**src/rtl/keypad_operand_loader.sv**
```systemverilog
// Collects two decimal operands from the keypad scanner, converts them to binary
// and hands them to the multiplier with a start/done handshake.
module keypad_operand_loader #(
  parameter  int DIGITS = 2,
  parameter  int OP_W   = 7,
  localparam int NDW    = $clog2(DIGITS + 1)
) (
  input  logic            clk,
  input  logic            rst,
  input  logic            data_available,
  input  logic [3:0]      dato_i,
  input  logic            mult_done,
  output logic [OP_W-1:0] op_a,
  output logic [OP_W-1:0] op_b,
  output logic            start,
  output logic            busy,
  output logic [OP_W-1:0] entry,
  output logic [NDW-1:0]  ndigits,
  output logic            sel_b
);

  function automatic longint pow10(input int n);
    longint r;
    r = 1;
    for (int i = 0; i < n; i++) r = r * 10;
    return r;
  endfunction

  if ((longint'(1) << OP_W) <= pow10(DIGITS) - 1) begin : g_width_check
    $error("OP_W too small to hold DIGITS decimal digits");
  end

  typedef enum logic [1:0] {S_A, S_B, S_GO, S_WAIT} state_t;

  state_t            state_q, state_d;
  logic              da_q, da_d;
  logic              arm_q, arm_d;
  logic [OP_W-1:0]   op_a_q, op_a_d;
  logic [OP_W-1:0]   op_b_q, op_b_d;
  logic [OP_W-1:0]   entry_q, entry_d;
  logic [NDW-1:0]    ndigits_q, ndigits_d;
  logic              busy_q, busy_d;
  logic              sel_b_q, sel_b_d;
  logic              key_ev, is_digit, is_enter, is_clear;
  logic [OP_W+3:0]   acc;

  // arm_q suppresses the edge a key still held through reset would otherwise produce
  assign key_ev   = data_available & ~da_q & arm_q;
  assign is_digit = (dato_i <= 4'd9);
  assign is_enter = (dato_i == 4'hA);
  assign is_clear = (dato_i == 4'hC);
  assign acc      = {4'b0000, entry_q} * (OP_W+4)'(10) + (OP_W+4)'(dato_i);

  always_ff @(posedge clk) begin
    if (rst) state_q <= S_A;
    else     state_q <= state_d;
  end

  always_comb begin
    state_d = state_q;
    case (state_q)
      S_A:     if (key_ev && is_enter) state_d = S_B;
      S_B: begin
        if (key_ev && is_enter)      state_d = S_GO;
        else if (key_ev && is_clear) state_d = S_A;
      end
      S_GO:    state_d = S_WAIT;
      S_WAIT:  if (mult_done) state_d = S_A;
      default: state_d = S_A;
    endcase
  end

  always_comb begin
    da_d      = data_available;
    arm_d     = arm_q | ~data_available;
    op_a_d    = op_a_q;
    op_b_d    = op_b_q;
    entry_d   = entry_q;
    ndigits_d = ndigits_q;
    busy_d    = busy_q;
    if ((state_q == S_A || state_q == S_B) && key_ev) begin
      if (is_digit) begin
        if (ndigits_q < NDW'(DIGITS)) begin
          entry_d   = OP_W'(acc);
          ndigits_d = ndigits_q + NDW'(1);
        end
      end else if (is_enter) begin
        if (state_q == S_A) op_a_d = entry_q;
        else                op_b_d = entry_q;
        entry_d   = '0;
        ndigits_d = '0;
      end else if (is_clear) begin
        if (state_q == S_B) op_a_d = '0;
        entry_d   = '0;
        ndigits_d = '0;
      end
    end
    if (state_q == S_GO) busy_d = 1'b1;
    if (state_q == S_WAIT && mult_done) busy_d = 1'b0;
    sel_b_d = (state_d != S_A);
  end

  always_ff @(posedge clk) begin
    if (rst) begin
      da_q      <= 1'b0;
      arm_q     <= 1'b0;
      op_a_q    <= '0;
      op_b_q    <= '0;
      entry_q   <= '0;
      ndigits_q <= '0;
      busy_q    <= 1'b0;
      sel_b_q   <= 1'b0;
    end else begin
      da_q      <= da_d;
      arm_q     <= arm_d;
      op_a_q    <= op_a_d;
      op_b_q    <= op_b_d;
      entry_q   <= entry_d;
      ndigits_q <= ndigits_d;
      busy_q    <= busy_d;
      sel_b_q   <= sel_b_d;
    end
  end

  assign start   = (state_q == S_GO);
  assign op_a    = op_a_q;
  assign op_b    = op_b_q;
  assign entry   = entry_q;
  assign ndigits = ndigits_q;
  assign busy    = busy_q;
  assign sel_b   = sel_b_q;

endmodule
```
**config.mk**
```make
export PLATFORM = asap7
export DESIGN_NAME = keypad_operand_loader
export DESIGN_NICKNAME = d
export VERILOG_FILES = /design/src/rtl/keypad_operand_loader.sv
export SDC_FILE = /design/constraint.sdc
export NUM_CORES = 1
export LEC_CHECK = 0
export BUFFER_PORTS_ARGS = -buffer_cell BUFx2_ASAP7_75t_R
export CAP_MARGIN = 40
export CORE_UTILIZATION = 56
export CORNER = TC
export DETAILED_ROUTE_END_ITERATION = 16
export PLACE_DENSITY = 0.82
export SYNTH_ARGS = -nofsm -noshare
export SYNTH_HDL_FRONTEND = slang
export SYNTH_SLANG_ARGS = --single-unit
```
**constraint.sdc**
```tcl
# times in ps, capacitances in fF
create_clock -name clk -period 420 [get_ports clk]
set_input_delay 21 -clock clk [delete_from_list [all_inputs] [get_ports clk]]
set_output_delay 21 -clock clk [all_outputs]
set_load 0.5 [all_outputs]
```
== After elaboration in Yosys (flattened, before gate mapping) ==
Index checks and enable logic that the tools add are counted.

* Flip-flop bits (word level): 29
* Bits of input ports: 8
* Logic and storage cells: 59

* Eq/ne operators: 7
* Add/sub/neg operators: 2
* Muxes and demuxes: 17
* Reduce and logical (&&, ||, !) cells: 14
* Bitwise logic cells: 7
* $lt $le $gt $ge: 2
* Multiply operators: 1

{| class="wikitable"
|+ Operator list
! operator !! count
|-
| two-way mux 7 bit || 8
|-
| two-way mux 2 bit || 8
|-
| equality test 4 bit, second input constant || 2
|-
| one-hot mux 2 bit (4 select lines) || 1
|-
| adder 7 x 4 -> 7 bit || 1
|-
| multiplier 7 x 3 -> 6 bit, second input constant || 1
|-
| nonzero test 2 bit || 3
|-
| AND reduction 5 bit || 1
|-
| equality test 2 bit, second input constant || 2
|-
| less-or-equal comparator 4 bit, second input constant || 1
|-
| logical AND 1 bit || 4
|-
| != test 2 x 1 -> 1 bit, second input constant || 2
|-
| inverter 1 bit || 4
|-
| AND reduction 4 bit || 1
|-
| AND reduction 3 bit || 1
|-
| nonzero test 3 bit || 1
|-
| adder 2 x 1 -> 2 bit, second input constant || 1
|-
| bitwise AND 1 bit || 2
|-
| equality test 2 x 1 -> 1 bit, second input constant || 1
|-
| logical NOT 2 bit || 1
|-
| less-than comparator 2 bit, second input constant || 1
|-
| OR reduction 2 bit || 1
|-
| logical OR 1 bit || 1
|-
| OR 1 bit || 1
|}

== Logic depth before layout (Yosys ltp) ==
Gate-level depths: netlist (run 1).

* Depth after elaboration: 8
* Depth in mapped cells: 10
* Gate-level depth less buffers: 9

== Least setup slack after synthesis (run 1) ==
OpenSTA, ideal clock, no wires.

* Kind: register to register
* From: reg entry_q[0] (netlist: entry[0])
* To: reg entry_q[6] (netlist: entry[6])
* Stages on the path, launching flop included: 11
* Arrival time: 305.7 ps
* Path slack: 100.0 ps
* Cell sequence: DFFHQNx1 BUFx6f INVx1 AND2x2 FAx1 INVx1 MAJx2 AO221x1 NAND3x1 AND5x1 OR3x2

* Longest elaborated chain between the ends: 4

{| class="wikitable"
|+ Ends and longest elaborated chain
! element !! RTL line !! text
|-
| start: declaration || 40 || <nowiki>logic [OP_W-1:0] entry_q, entry_d;</nowiki>
|-
| start signal: assignment || 118 || <nowiki>entry_q <= entry_d;</nowiki>
|-
| multiplier 7 x 3 -> 6 bit || 52 || <nowiki>assign acc = {4'b0000, entry_q} * (OP_W+4)'(10) + (OP_W+4)'(dato_i);</nowiki>
|-
| adder 7 x 4 -> 7 bit || 52 ||
|-
| two-way mux 7 bit || 83 || <nowiki>if (ndigits_q < NDW'(DIGITS)) begin</nowiki>
|-
| two-way mux 7 bit || 82 || <nowiki>if (is_digit) begin</nowiki>
|}

No other way between the ends. The select of a mux whose other input is x is not followed.
A chain may end at the register's enable or synchronous reset.

== Worst setup path in the final report (run 1) ==
Same ends and word-level chain as after synthesis.

==> results of run 1 <==
==> registers in the layout, indices dropped and copies added (netlist names) <==
| register | cells |
|---|---|
| arm_q | 1 |
| busy | 1 |
| da_q | 1 |
| entry | 7 |
| ndigits | 2 |
| op_a | 7 |
| op_b | 7 |
| sel_b | 1 |
| state_q | 2 |
==> kinds of logic (layout without fill, tap and decap cells) <==
family	after synthesis	count (layout)	synth area share, %
AND/OR/NAND/NOR	66	66	26.2
buffers and inverters	46	81	10.5
AO/OA/AOI/OAI	37	37	18.1
flip-flops	29	29	35.9
XOR/XNOR	8	8	5.51
adder cells (fa/ha/maj)	5	5	3.72
==> critical path: cells and delay by family (launching register included) <==
family                   cells  cell delay (ps)
AND/OR/NAND/NOR              4              106
flip-flops                   1               81
AO/OA/AOI/OAI                1               34
buffers and inverters        2               50
adder cells (fa/ha/maj)      2               69
==> cell usage after synthesis <==
library cell / n
INVx1: 36
DFFHQNx1: 29
OR3x1: 16
AOI21x1: 11
NOR2x1: 10
AND2x2: 9
NAND2x1: 9
OA21x2: 9
OA211x2: 7
OR2x2: 7
AND3x1: 6
AO21x1: 5
XNOR2x2: 4
BUFx2: 3
BUFx3: 3
FAx1: 3
NOR3x1: 3
OAI22x1: 3
XOR2x2: 3
BUFx6f: 2
MAJx2: 2
AND4x1: 1
AND5x1: 1
AO221x1: 1
AO31x2: 1
INVx2: 1
INVx3: 1
NAND3x1: 1
OR3x2: 1
OR4x1: 1
OR5x1: 1
XNOR2x1: 1
==> per-stage QoR <==
step                      worst slack, ps  hold slack (ps)  utilization, %  instance area (sq um)  power, mW
after floorplan                       100             18.0               -                   23.5      0.100
after global placement               79.0             38.4            66.5                   26.5      0.103
after detailed placement             73.8             38.7            66.5                   26.5      0.103
after CTS                            70.4            0.938            68.9                   27.5      0.163
after global routing                 59.0          0.00423            68.9                   27.5      0.166
final                                67.6             2.15            68.9                   27.5      0.163
==> per-layer routing <==
metal	GRT usage, %	up-vias	share of wire (%)
M7	0	-	0
M6	0	0	0
M5	3.56	0	5.7
M4	3.57	21	11
M3	14.1	90	44
M2	15.7	858	39
M1	-	676	-
==> area by class of cell <==
| cell class | instances | area (sq um) | share of cell area [%] |
|---|---|---|---|
| Sequential cell | 29 | 8.46 | 30.7 |
| Inverter | 38 | 1.71 | 6.20 |
| Multi-Input combinational cell | 116 | 12.6 | 45.8 |
| Clock buffer | 8 | 0.846 | 3.07 |
| Tap cell | 46 | 1.34 | 4.88 |
| Timing Repair Buffer | 35 | 2.55 | 9.27 |
==> where the power goes <==
part	leakage, nW	internal (mW)	switching [mW]	total [mW]
sequential	6.37	0.0823	0.00126	0.0836
combinational	19.2	0.00702	0.00965	0.0167
clock	1.02	0.0342	0.0283	0.0625
==> final timing paths <==
kind                                            start                    end  slack [ps]  depth (start not counted)
worst max-delay path            entry[0]$_SDFFE_PP0P_  entry[6]$_SDFFE_PP0P_          68                          9
worst max register to register  entry[0]$_SDFFE_PP0P_  entry[6]$_SDFFE_PP0P_          68                          9
worst min-delay path                        mult_done  state_q[1]$_SDFF_PP0_           2                          3
worst min register to register       arm_q$_SDFF_PP0_       arm_q$_SDFF_PP0_          62                          1
==> run metrics, run 1 <==
sequential cell area fraction in the yosys report 35.9%; via count 1645; total core area 39.9 sq um; Slew HR 59.1%; First-pass DRT Iterations 2; M2 WL 157 um; kind of critical path flip-flop to flip-flop; critical path's largest stage delay 81 ps; Crit-path slowest cell DFFHQNx1; largest net degree at the start of global routing 18; Die Span Y 8.48 um; vias in the first global route 1519; Resized cells post-CTS 0; row cnt 23; Peak VDD IR 2.33 mV; Final Skew 3.98 ps; Layout area overhead 16.8%; post-synthesis net count 202; routability cong. 0.507; Post-Syn Area 23.5 sq um; Clock Latency Late Sink 50 ps; CTS clk-pin slew, worst paths 26 ps; grt ovf 0; Total GRT Usage 7.51%; Distinct cells, synth 32; min cycle time layout 352 ps; CP max FO 6; H-tree depth 2; Worst setup SP type flip-flop; synthesized area per cell 0.123 sq um; clock root buffer BUFx2; fin crit share 83.9%; via/cell ratio 6.05; CTS tree built; Pwr Density 5920 nW/um^2; wirelength, routed 405 um; Fillers 245; number of port buffers 33; endpoints failing hold 0; # Post-CTS Setup Buffers 0; first-pass GRT wire length 667 um; Bufs on Longest Clock Path 2; NumNets Final 236; layout cell share with drive strength beyond 1 38.9%; max-slew violations 0; Non-Filler Instances 272; fmax 2840 MHz; final setup fails 0; commonest non-fill, non-tap cell in the layout BUFx2; crit end category flip-flop; Data required, critical path 460 ps; most used cell, CP INVx1; Final ANT Viol Nets 0; share of the synthesized area in the top cell type 35.9%; Boundary Pins 34; number of antenna diodes 0; Remaining DRCs 0; Initial DRC Count 24; Starting Density 59.0%; WL per Instance 1.49 um; Synth Register Bits 29; Worst Tran Pin Value 131 ps; commonest cells after routing, fill and taps aside BUFx2, INVx1, DFFHQNx1; Worst Hold Class primary input to flip-flop; M4 WL 45 um; ranking of synthesized cells by area DFFHQNx1, INVx1, OR3x1; M3 wire length 179 um; biggest area consumer among synthesized cells DFFHQNx1; hold buffers post-CTS 2; setup TNS 0 ps; Static Leak 26.5 nW; Die ar. 72.0 sq um; CTS sink cnt 29; WP data arrival 392 ps; RSZ-0062 raised after global routing no; worst-path cell chain INVx1 -> AND2x2 -> FAx1 -> INVx1 -> MAJx2 -> AO221x1 -> NAND3x1 -> AND5x1 -> OR3x2; Syn. warnings 1; Die X-Extent 8.48 um; total CTS buffers 5; hpwl dp 303 um; synthesized instance count 191; status finished, final reports clean; max cap viols 0; Placed Instances 262
Power figures use the tool's default switching activity.
==> inputs of run 2 (changes only) <==
--- a/config.mk
+++ b/config.mk
@@ -7,10 +7,10 @@
 export LEC_CHECK = 0
 export BUFFER_PORTS_ARGS = -buffer_cell BUFx2_ASAP7_75t_R
 export CAP_MARGIN = 40
-export CORE_UTILIZATION = 56
+export CORE_UTILIZATION = 50
 export CORNER = TC
 export DETAILED_ROUTE_END_ITERATION = 16
-export PLACE_DENSITY = 0.82
+export PLACE_DENSITY = 0.78
 export SYNTH_ARGS = -nofsm -noshare
 export SYNTH_HDL_FRONTEND = slang
 export SYNTH_SLANG_ARGS = --single-unit
==> constraint.sdc (replaced) <==
# times in ps, capacitances in fF
create_clock -name clk -period 280 [get_ports clk]
set_input_delay 14 -clock clk [delete_from_list [all_inputs] [get_ports clk]]
set_output_delay 14 -clock clk [all_outputs]
set_load 0.5 [all_outputs]
==> run 2 against run 1 <==
Against the previous run: the run now ends with negative setup slack unresolved; utilization fell by 3.8 points; via count rose by 5.8%; combinational power rose by 86%; clock skew fell by 0.57 ps; largest cell class unchanged; die area rose by 9.1%; non-clock buffer count rose by 25; hold slack improved by 0.30 ps; design area rose by 8.7%; register-to-register slack got worse by 110 ps; fmax rose by 9.2%; critical path depth fell by 2.
==> run metrics, run 2 (synthesized netlist as in run 1, its figures left out) <==
Remaining DRCs 0 (unchanged); post-route design area 29.9 sq um (+8.7%); dpl cell area 28.6 sq um (+7.8%); Die X-Extent 8.86 um (+4.5%); Buf/Inv on CP 1 (-1); row cnt 25 (+8.7%); commonest non-fill, non-tap cell in the layout BUFx2; commonest cells after routing, fill and taps aside BUFx2, INVx1, DFFHQNx1; Placed Instances 287 (+9.5%); via count 1740 (+5.8%); crit end category flip-flop; layout cell share with drive strength beyond 1 46.2% (+7.3 points); Die Span Y 8.86 um (+4.5%); Boundary Pins 34 (unchanged); max cap viols 0 (unchanged); Worst Tran Pin Value 107 ps (-23.6 ps); Non-Filler Instances 301 (+11%); Final Skew 3.41 ps (-0.568 ps); via/cell ratio 5.78 (-4.4%); Clk network pwr share 37.6% (-0.8 points); clock root buffer BUFx2; Internal 189 uW (+53%); sequential power share 49.9% (-1.4 points); number of port buffers 33 (unchanged); kind of critical path flip-flop to flip-flop; CTS clk-pin slew, worst paths 29 ps (+2 ps); Starting Density 51.3% (-7.7 points); first-pass GRT wire length 711 um (+6.6%); Pwr Density 8340 nW/um^2 (+41%); critical path's largest stage delay 73 ps (-9 ps); NumNets Final 261 (+11%); final setup fails 4 (+4); Static Leak 31.2 nW (+18%); First-pass DRT Iterations 2 (unchanged); failing checks negative setup slack; Overall Power 250 uW (+53%); H-tree depth 2 (unchanged); largest net degree at the start of global routing 15 (-3); Resized cells post-CTS 0 (unchanged); Logic pwr share 12.4% (+2.1 points); CP top delay family simple AND/OR/NAND/NOR gates; setup ws final -42.8 ps (-110 ps); status complete, but fails checks; WL per Instance 1.42 um (-4.9%); total core area 45.9 sq um (+15%); Crit-path slowest cell DFFHQNx1; Initial DRC Count 46 (+92%); Seq. cell area 8.46 sq um (unchanged); Psw 60.2 uW (+54%); Bufs on Longest Clock Path 2 (unchanged); Final ANT Viol Nets 0 (unchanged); CP max FO 4 (-2); Peak VDD IR 1.84 mV (-21%); CTS tree built; Worst Hold Class primary input to flip-flop; endpoints failing hold 0 (unchanged); Layout area overhead 27.1%; number of antenna diodes 0 (unchanged); vias in the first global route 1632 (+7.4%); worst-path cell chain NOR2x1 -> FAx1 -> BUFx3 -> OR5x1 -> NAND3x1 -> AND5x1 -> OR3x2; area of the multi-input gates 12.7 sq um (+0.46%); Data required, critical path 319 ps (-141 ps); Worst setup SP type flip-flop; Fillers 255 (+4.1%); wirelength, routed 426 um (+5.2%); fin crit share 115% (+31 points); Clock Latency Late Sink 49 ps (about the same); Total GRT Usage 7.11% (-0.39 points); min cycle time layout 323 ps (-29.6 ps); total CTS buffers 5 (unchanged); RSZ-0062 raised after global routing yes; Net Sw Frac 24.1% (+0.048 points); grt ovf 0 (unchanged); Hold WS 2.46 ps (+0.304 ps); CTS sink cnt 29 (unchanged); hpwl dp 330 um (+8.8%); max-slew violations 0 (unchanged); fmax 3100 MHz (+9.2%); Slew HR 66.5% (+7.4 points); Die ar. 78.5 sq um (+9.1%); setup TNS -82.4 ps (-82.4 ps); WP data arrival 361 ps (-31 ps); routability cong. 0.494 (-2.7%)
## run 2: cell types whose count changed in the layout (fill, tap and decap cells not counted), sizes merged
cell | before | now
BUF | 43 | 68
## run 2: power by group through the flow
| stage | clock network (mW) | registers, mW | logic (mW) |
|---|---|---|---|
| after floorplan | 0 | 0.130 | 0.0204 |
| after CTS | 0.0952 | 0.125 | 0.0307 |
| final | 0.0940 | 0.125 | 0.0310 |
| after global routing | 0.0988 | 0.125 | 0.0324 |
| after detailed placement | 0 | 0.130 | 0.0296 |
| after global placement | 0 | 0.130 | 0.0294 |
## run 2: final timing paths
| path | from | to | slack, ps | cells after the start |
|---|---|---|---|---|
| setup / recovery | entry[0]$_SDFFE_PP0P_ | entry[6]$_SDFFE_PP0P_ | -43 | 7 |
| hold / removal | data_available | da_q$_SDFF_PP0_ | 2 | 3 |
| setup reg to reg | entry[0]$_SDFFE_PP0P_ | entry[6]$_SDFFE_PP0P_ | -43 | 7 |
| hold reg to reg | op_a[3]$_SDFFE_PP0P_ | op_a[3]$_SDFFE_PP0P_ | 68 | 2 |
## run 2: tightest hold or removal path, delay by kind of cell
| kind | cells | cell delay, ps |
|---|---|---|
| buffers and inverters | 2 | 35 |
| and+or+nand+nor | 1 | 20 |
## run 2: timing repair
| item | in CTS | in global routing |
|---|---|---|
| pin swaps | 7 | 1 |
| setup buffers | 2 | 1 |
| hold buffers | 3 | 0 |
| endpoints found under the hold margin | 4 | 0 |
| setup endpoints to repair | 3 | 4 |
## run 2: per-stage QoR
step,util (%),setup WS [ps]
2_1_floorplan,-,-28.3
3_3_place_gp,62.3,-30.8
3_5_place_dp,62.3,-36.8
4_1_cts,65.0,-38.3
5_1_grt,65.1,-52.0
6_report,65.1,-42.8
## run 2: layout make-up
type | instances | area share (%)
repair buffers | 60 | 15.8
flip-flops and latches | 29 | 28.3
clock buffers | 8 | 2.83
well taps | 50 | 4.87
multi-input cells | 116 | 42.3
inverters | 38 | 5.90
## run 2: metal layers
layer  part of all wire [%]  vias to the layer above  routed length [um]  GRT usage, %
M1                        -                      726                   -             -
M2                       39                      901                 165          15.7
M3                       47                       93                 199          13.3
M4                       11                       20                  47          3.49
M5                      3.1                        0                  13          2.16
M6                        0                        0                   0             0
M7                        0                        -                   0             0
==> inputs of run 3 (changes only) <==
--- a/config.mk
+++ b/config.mk
@@ -7,10 +7,10 @@
 export LEC_CHECK = 0
 export BUFFER_PORTS_ARGS = -buffer_cell BUFx2_ASAP7_75t_R
 export CAP_MARGIN = 40
-export CORE_UTILIZATION = 50
+export CORE_UTILIZATION = 60
 export CORNER = TC
 export DETAILED_ROUTE_END_ITERATION = 16
-export PLACE_DENSITY = 0.78
+export PLACE_DENSITY = 0.87
 export SYNTH_ARGS = -nofsm -noshare
 export SYNTH_HDL_FRONTEND = slang
 export SYNTH_SLANG_ARGS = --single-unit
==> constraint.sdc (replaced) <==
# times in ps, capacitances in fF
create_clock -name clk -period 380 [get_ports clk]
set_input_delay 19 -clock clk [delete_from_list [all_inputs] [get_ports clk]]
set_output_delay 19 -clock clk [all_outputs]
set_load 0.5 [all_outputs]
==> run 3 against run 2 <==
Against the previous run: clock power shrank 27%; the flow now finishes without violations; combinational power is 37% lower; critical path depth shrank 1; largest power group unchanged; sequential power decreased by 26%; non-clock buffer count shrank 22; design area down 7.4%; die area is 13% lower.
==> run metrics, run 3 (synthesized netlist as in run 1, its figures left out) <==
Final Skew 4.13 ps (+0.720 ps); max cap viols 0 (unchanged); worst setup path start entry[1]$_SDFFE_PP0P_; Final ANT Viol Nets 0 (unchanged); setup ws final 39.5 ps (+82.2 ps); max-slew violations 0 (unchanged); WP data arrival 379 ps (+17 ps); layout cell share with drive strength beyond 1 39.7% (-6.5 points); Worst Hold Class primary input to flip-flop; Pwr Density 6500 nW/um^2 (-22%); M3 wire length 213 um (+7.0%); via/cell ratio 6.26 (+8.3%); commonest cells after routing, fill and taps aside BUFx2, INVx1, DFFHQNx1; routability cong. 0.491 (-0.51%); via count 1709 (-1.8%); Peak VDD IR 2.42 mV (+32%); WL per Instance 1.55 um (+9.7%); Clock Latency Late Sink 50 ps (about the same); Logic pwr share 10.8% (-1.6 points); # Post-CTS Setup Buffers 0 (-2); First-pass DRT Iterations 2 (unchanged); total CTS buffers 5 (unchanged); hold path start rst; Slew HR 59.3% (-7.1 points); number of port buffers 33 (unchanged); hpwl dp 324 um (-1.7%); Hold WS 4.54 ps (+2.08 ps); post-route design area 27.7 sq um (-7.4%); Starting Density 63.8% (+13 points); status finished, final reports clean; Clk network pwr share 38.1% (+0.5 points); Initial DRC Count 44 (-4.3%); RSZ-0062 raised after global routing no; number of antenna diodes 0 (unchanged); vias in the first global route 1659 (+1.7%); Die ar. 68.3 sq um (-13%); setup TNS 0 ps (+82.4 ps); Placement Setup Slack 50.4 ps (+87.3 ps); Resized cells post-CTS 0 (unchanged); Net Sw Frac 24.0% (-0.16 points); fin crit share 89.6% (-26 points); M4 WL 48 um (+2.1%); Psw 43.2 uW (-28%); total core area 36.9 sq um (-20%); min cycle time layout 341 ps (+17.8 ps); fin util 75.1% (+10 points); first-pass GRT wire length 723 um (+1.7%); Internal 137 uW (-28%); Boundary Pins 34 (unchanged); NumNets Final 239 (-8.4%); Overall Power 180 uW (-28%); clock root buffer BUFx2; M2 WL 142 um (-14%); Layout area overhead 17.6%; Remaining DRCs 0 (unchanged); CTS clk-pin slew, worst paths 29 ps (about the same); Non-Filler Instances 273 (-9.3%); Worst Tran Pin Value 130 ps (+22.8 ps); Fillers 185 (-27%); fmax 2940 MHz (-5.2%); Placed Instances 262 (-8.7%); row cnt 22 (-12%); Worst setup SP type flip-flop; Die Span Y 8.26 um (-6.7%); H-tree depth 2 (unchanged); crit end category flip-flop; Static Leak 27.0 nW (-13%); commonest non-fill, non-tap cell in the layout BUFx2; CP max FO 4 (unchanged); kind of critical path flip-flop to flip-flop; Die X-Extent 8.26 um (-6.7%); largest net degree at the start of global routing 18 (+3); CTS sink cnt 29 (unchanged); grt ovf 0 (unchanged); CTS tree built; dpl cell area 26.6 sq um (-6.8%); final setup fails 0 (-4); Data required, critical path 418 ps (+99 ps); Total GRT Usage 8.47% (+1.4 points); reg2reg start entry[1]$_SDFFE_PP0P_; hold buffers post-CTS 3 (unchanged); wirelength, routed 424 um (-0.47%); Bufs on Longest Clock Path 2 (unchanged); endpoints failing hold 0 (unchanged); sequential power share 51.2% (+1.3 points)
## run 3: cell count changes in the layout (fill, tap and decap cells not counted), sizes merged
cell / previous run / this run
BUF: 68 / 46
## run 3: layout make-up
| cell class | count | area (sq um) | share of cell area [%] |
|---|---|---|---|
| timing repair buffer | 38 | 2.80 | 10.1 |
| sequential | 29 | 8.46 | 30.5 |
| tap | 44 | 1.28 | 4.63 |
| clock buffer | 8 | 0.846 | 3.05 |
| inverter | 38 | 1.71 | 6.16 |
| multi-input combinational | 116 | 12.6 | 45.5 |
## run 3: power groups by stage
stage | Combinational, mW | Sequential [mW] | Clock, mW
2_1_floorplan | 0.0150 | 0.0959 | 0
3_3_place_gp | 0.0183 | 0.0960 | 0
3_5_place_dp | 0.0186 | 0.0961 | 0
4_1_cts | 0.0192 | 0.0921 | 0.0692
5_1_grt | 0.0201 | 0.0922 | 0.0721
6_report | 0.0194 | 0.0921 | 0.0685
## run 3: final timing paths
path	depth (start not counted)	end	slack, ps
worst max-delay path	6	entry[6]$_SDFFE_PP0P_	39
worst min register to register	1	arm_q$_SDFF_PP0_	61
worst max register to register	6	entry[6]$_SDFFE_PP0P_	39
worst min-delay path	2	op_a[0]$_SDFFE_PP0P_	5
## run 3: critical path, cell delays in order (launching register included)
cell	delay [ps]
DFFHQNx1	65
INVx1	37
FAx1	84
OR5x1	60
NAND3x1	22
AND5x1	43
OR3x2	18
## run 3: metal layers
| layer | part of all wire (%) | up-vias | track usage [%] |
|---|---|---|---|
| M7 | 0 | - | 0 |
| M6 | 0 | 0 | 0 |
| M5 | 4.7 | 0 | 3.41 |
| M4 | 11 | 26 | 3.75 |
| M3 | 50 | 136 | 17.3 |
| M2 | 33 | 866 | 16.8 |
| M1 | - | 681 | - |
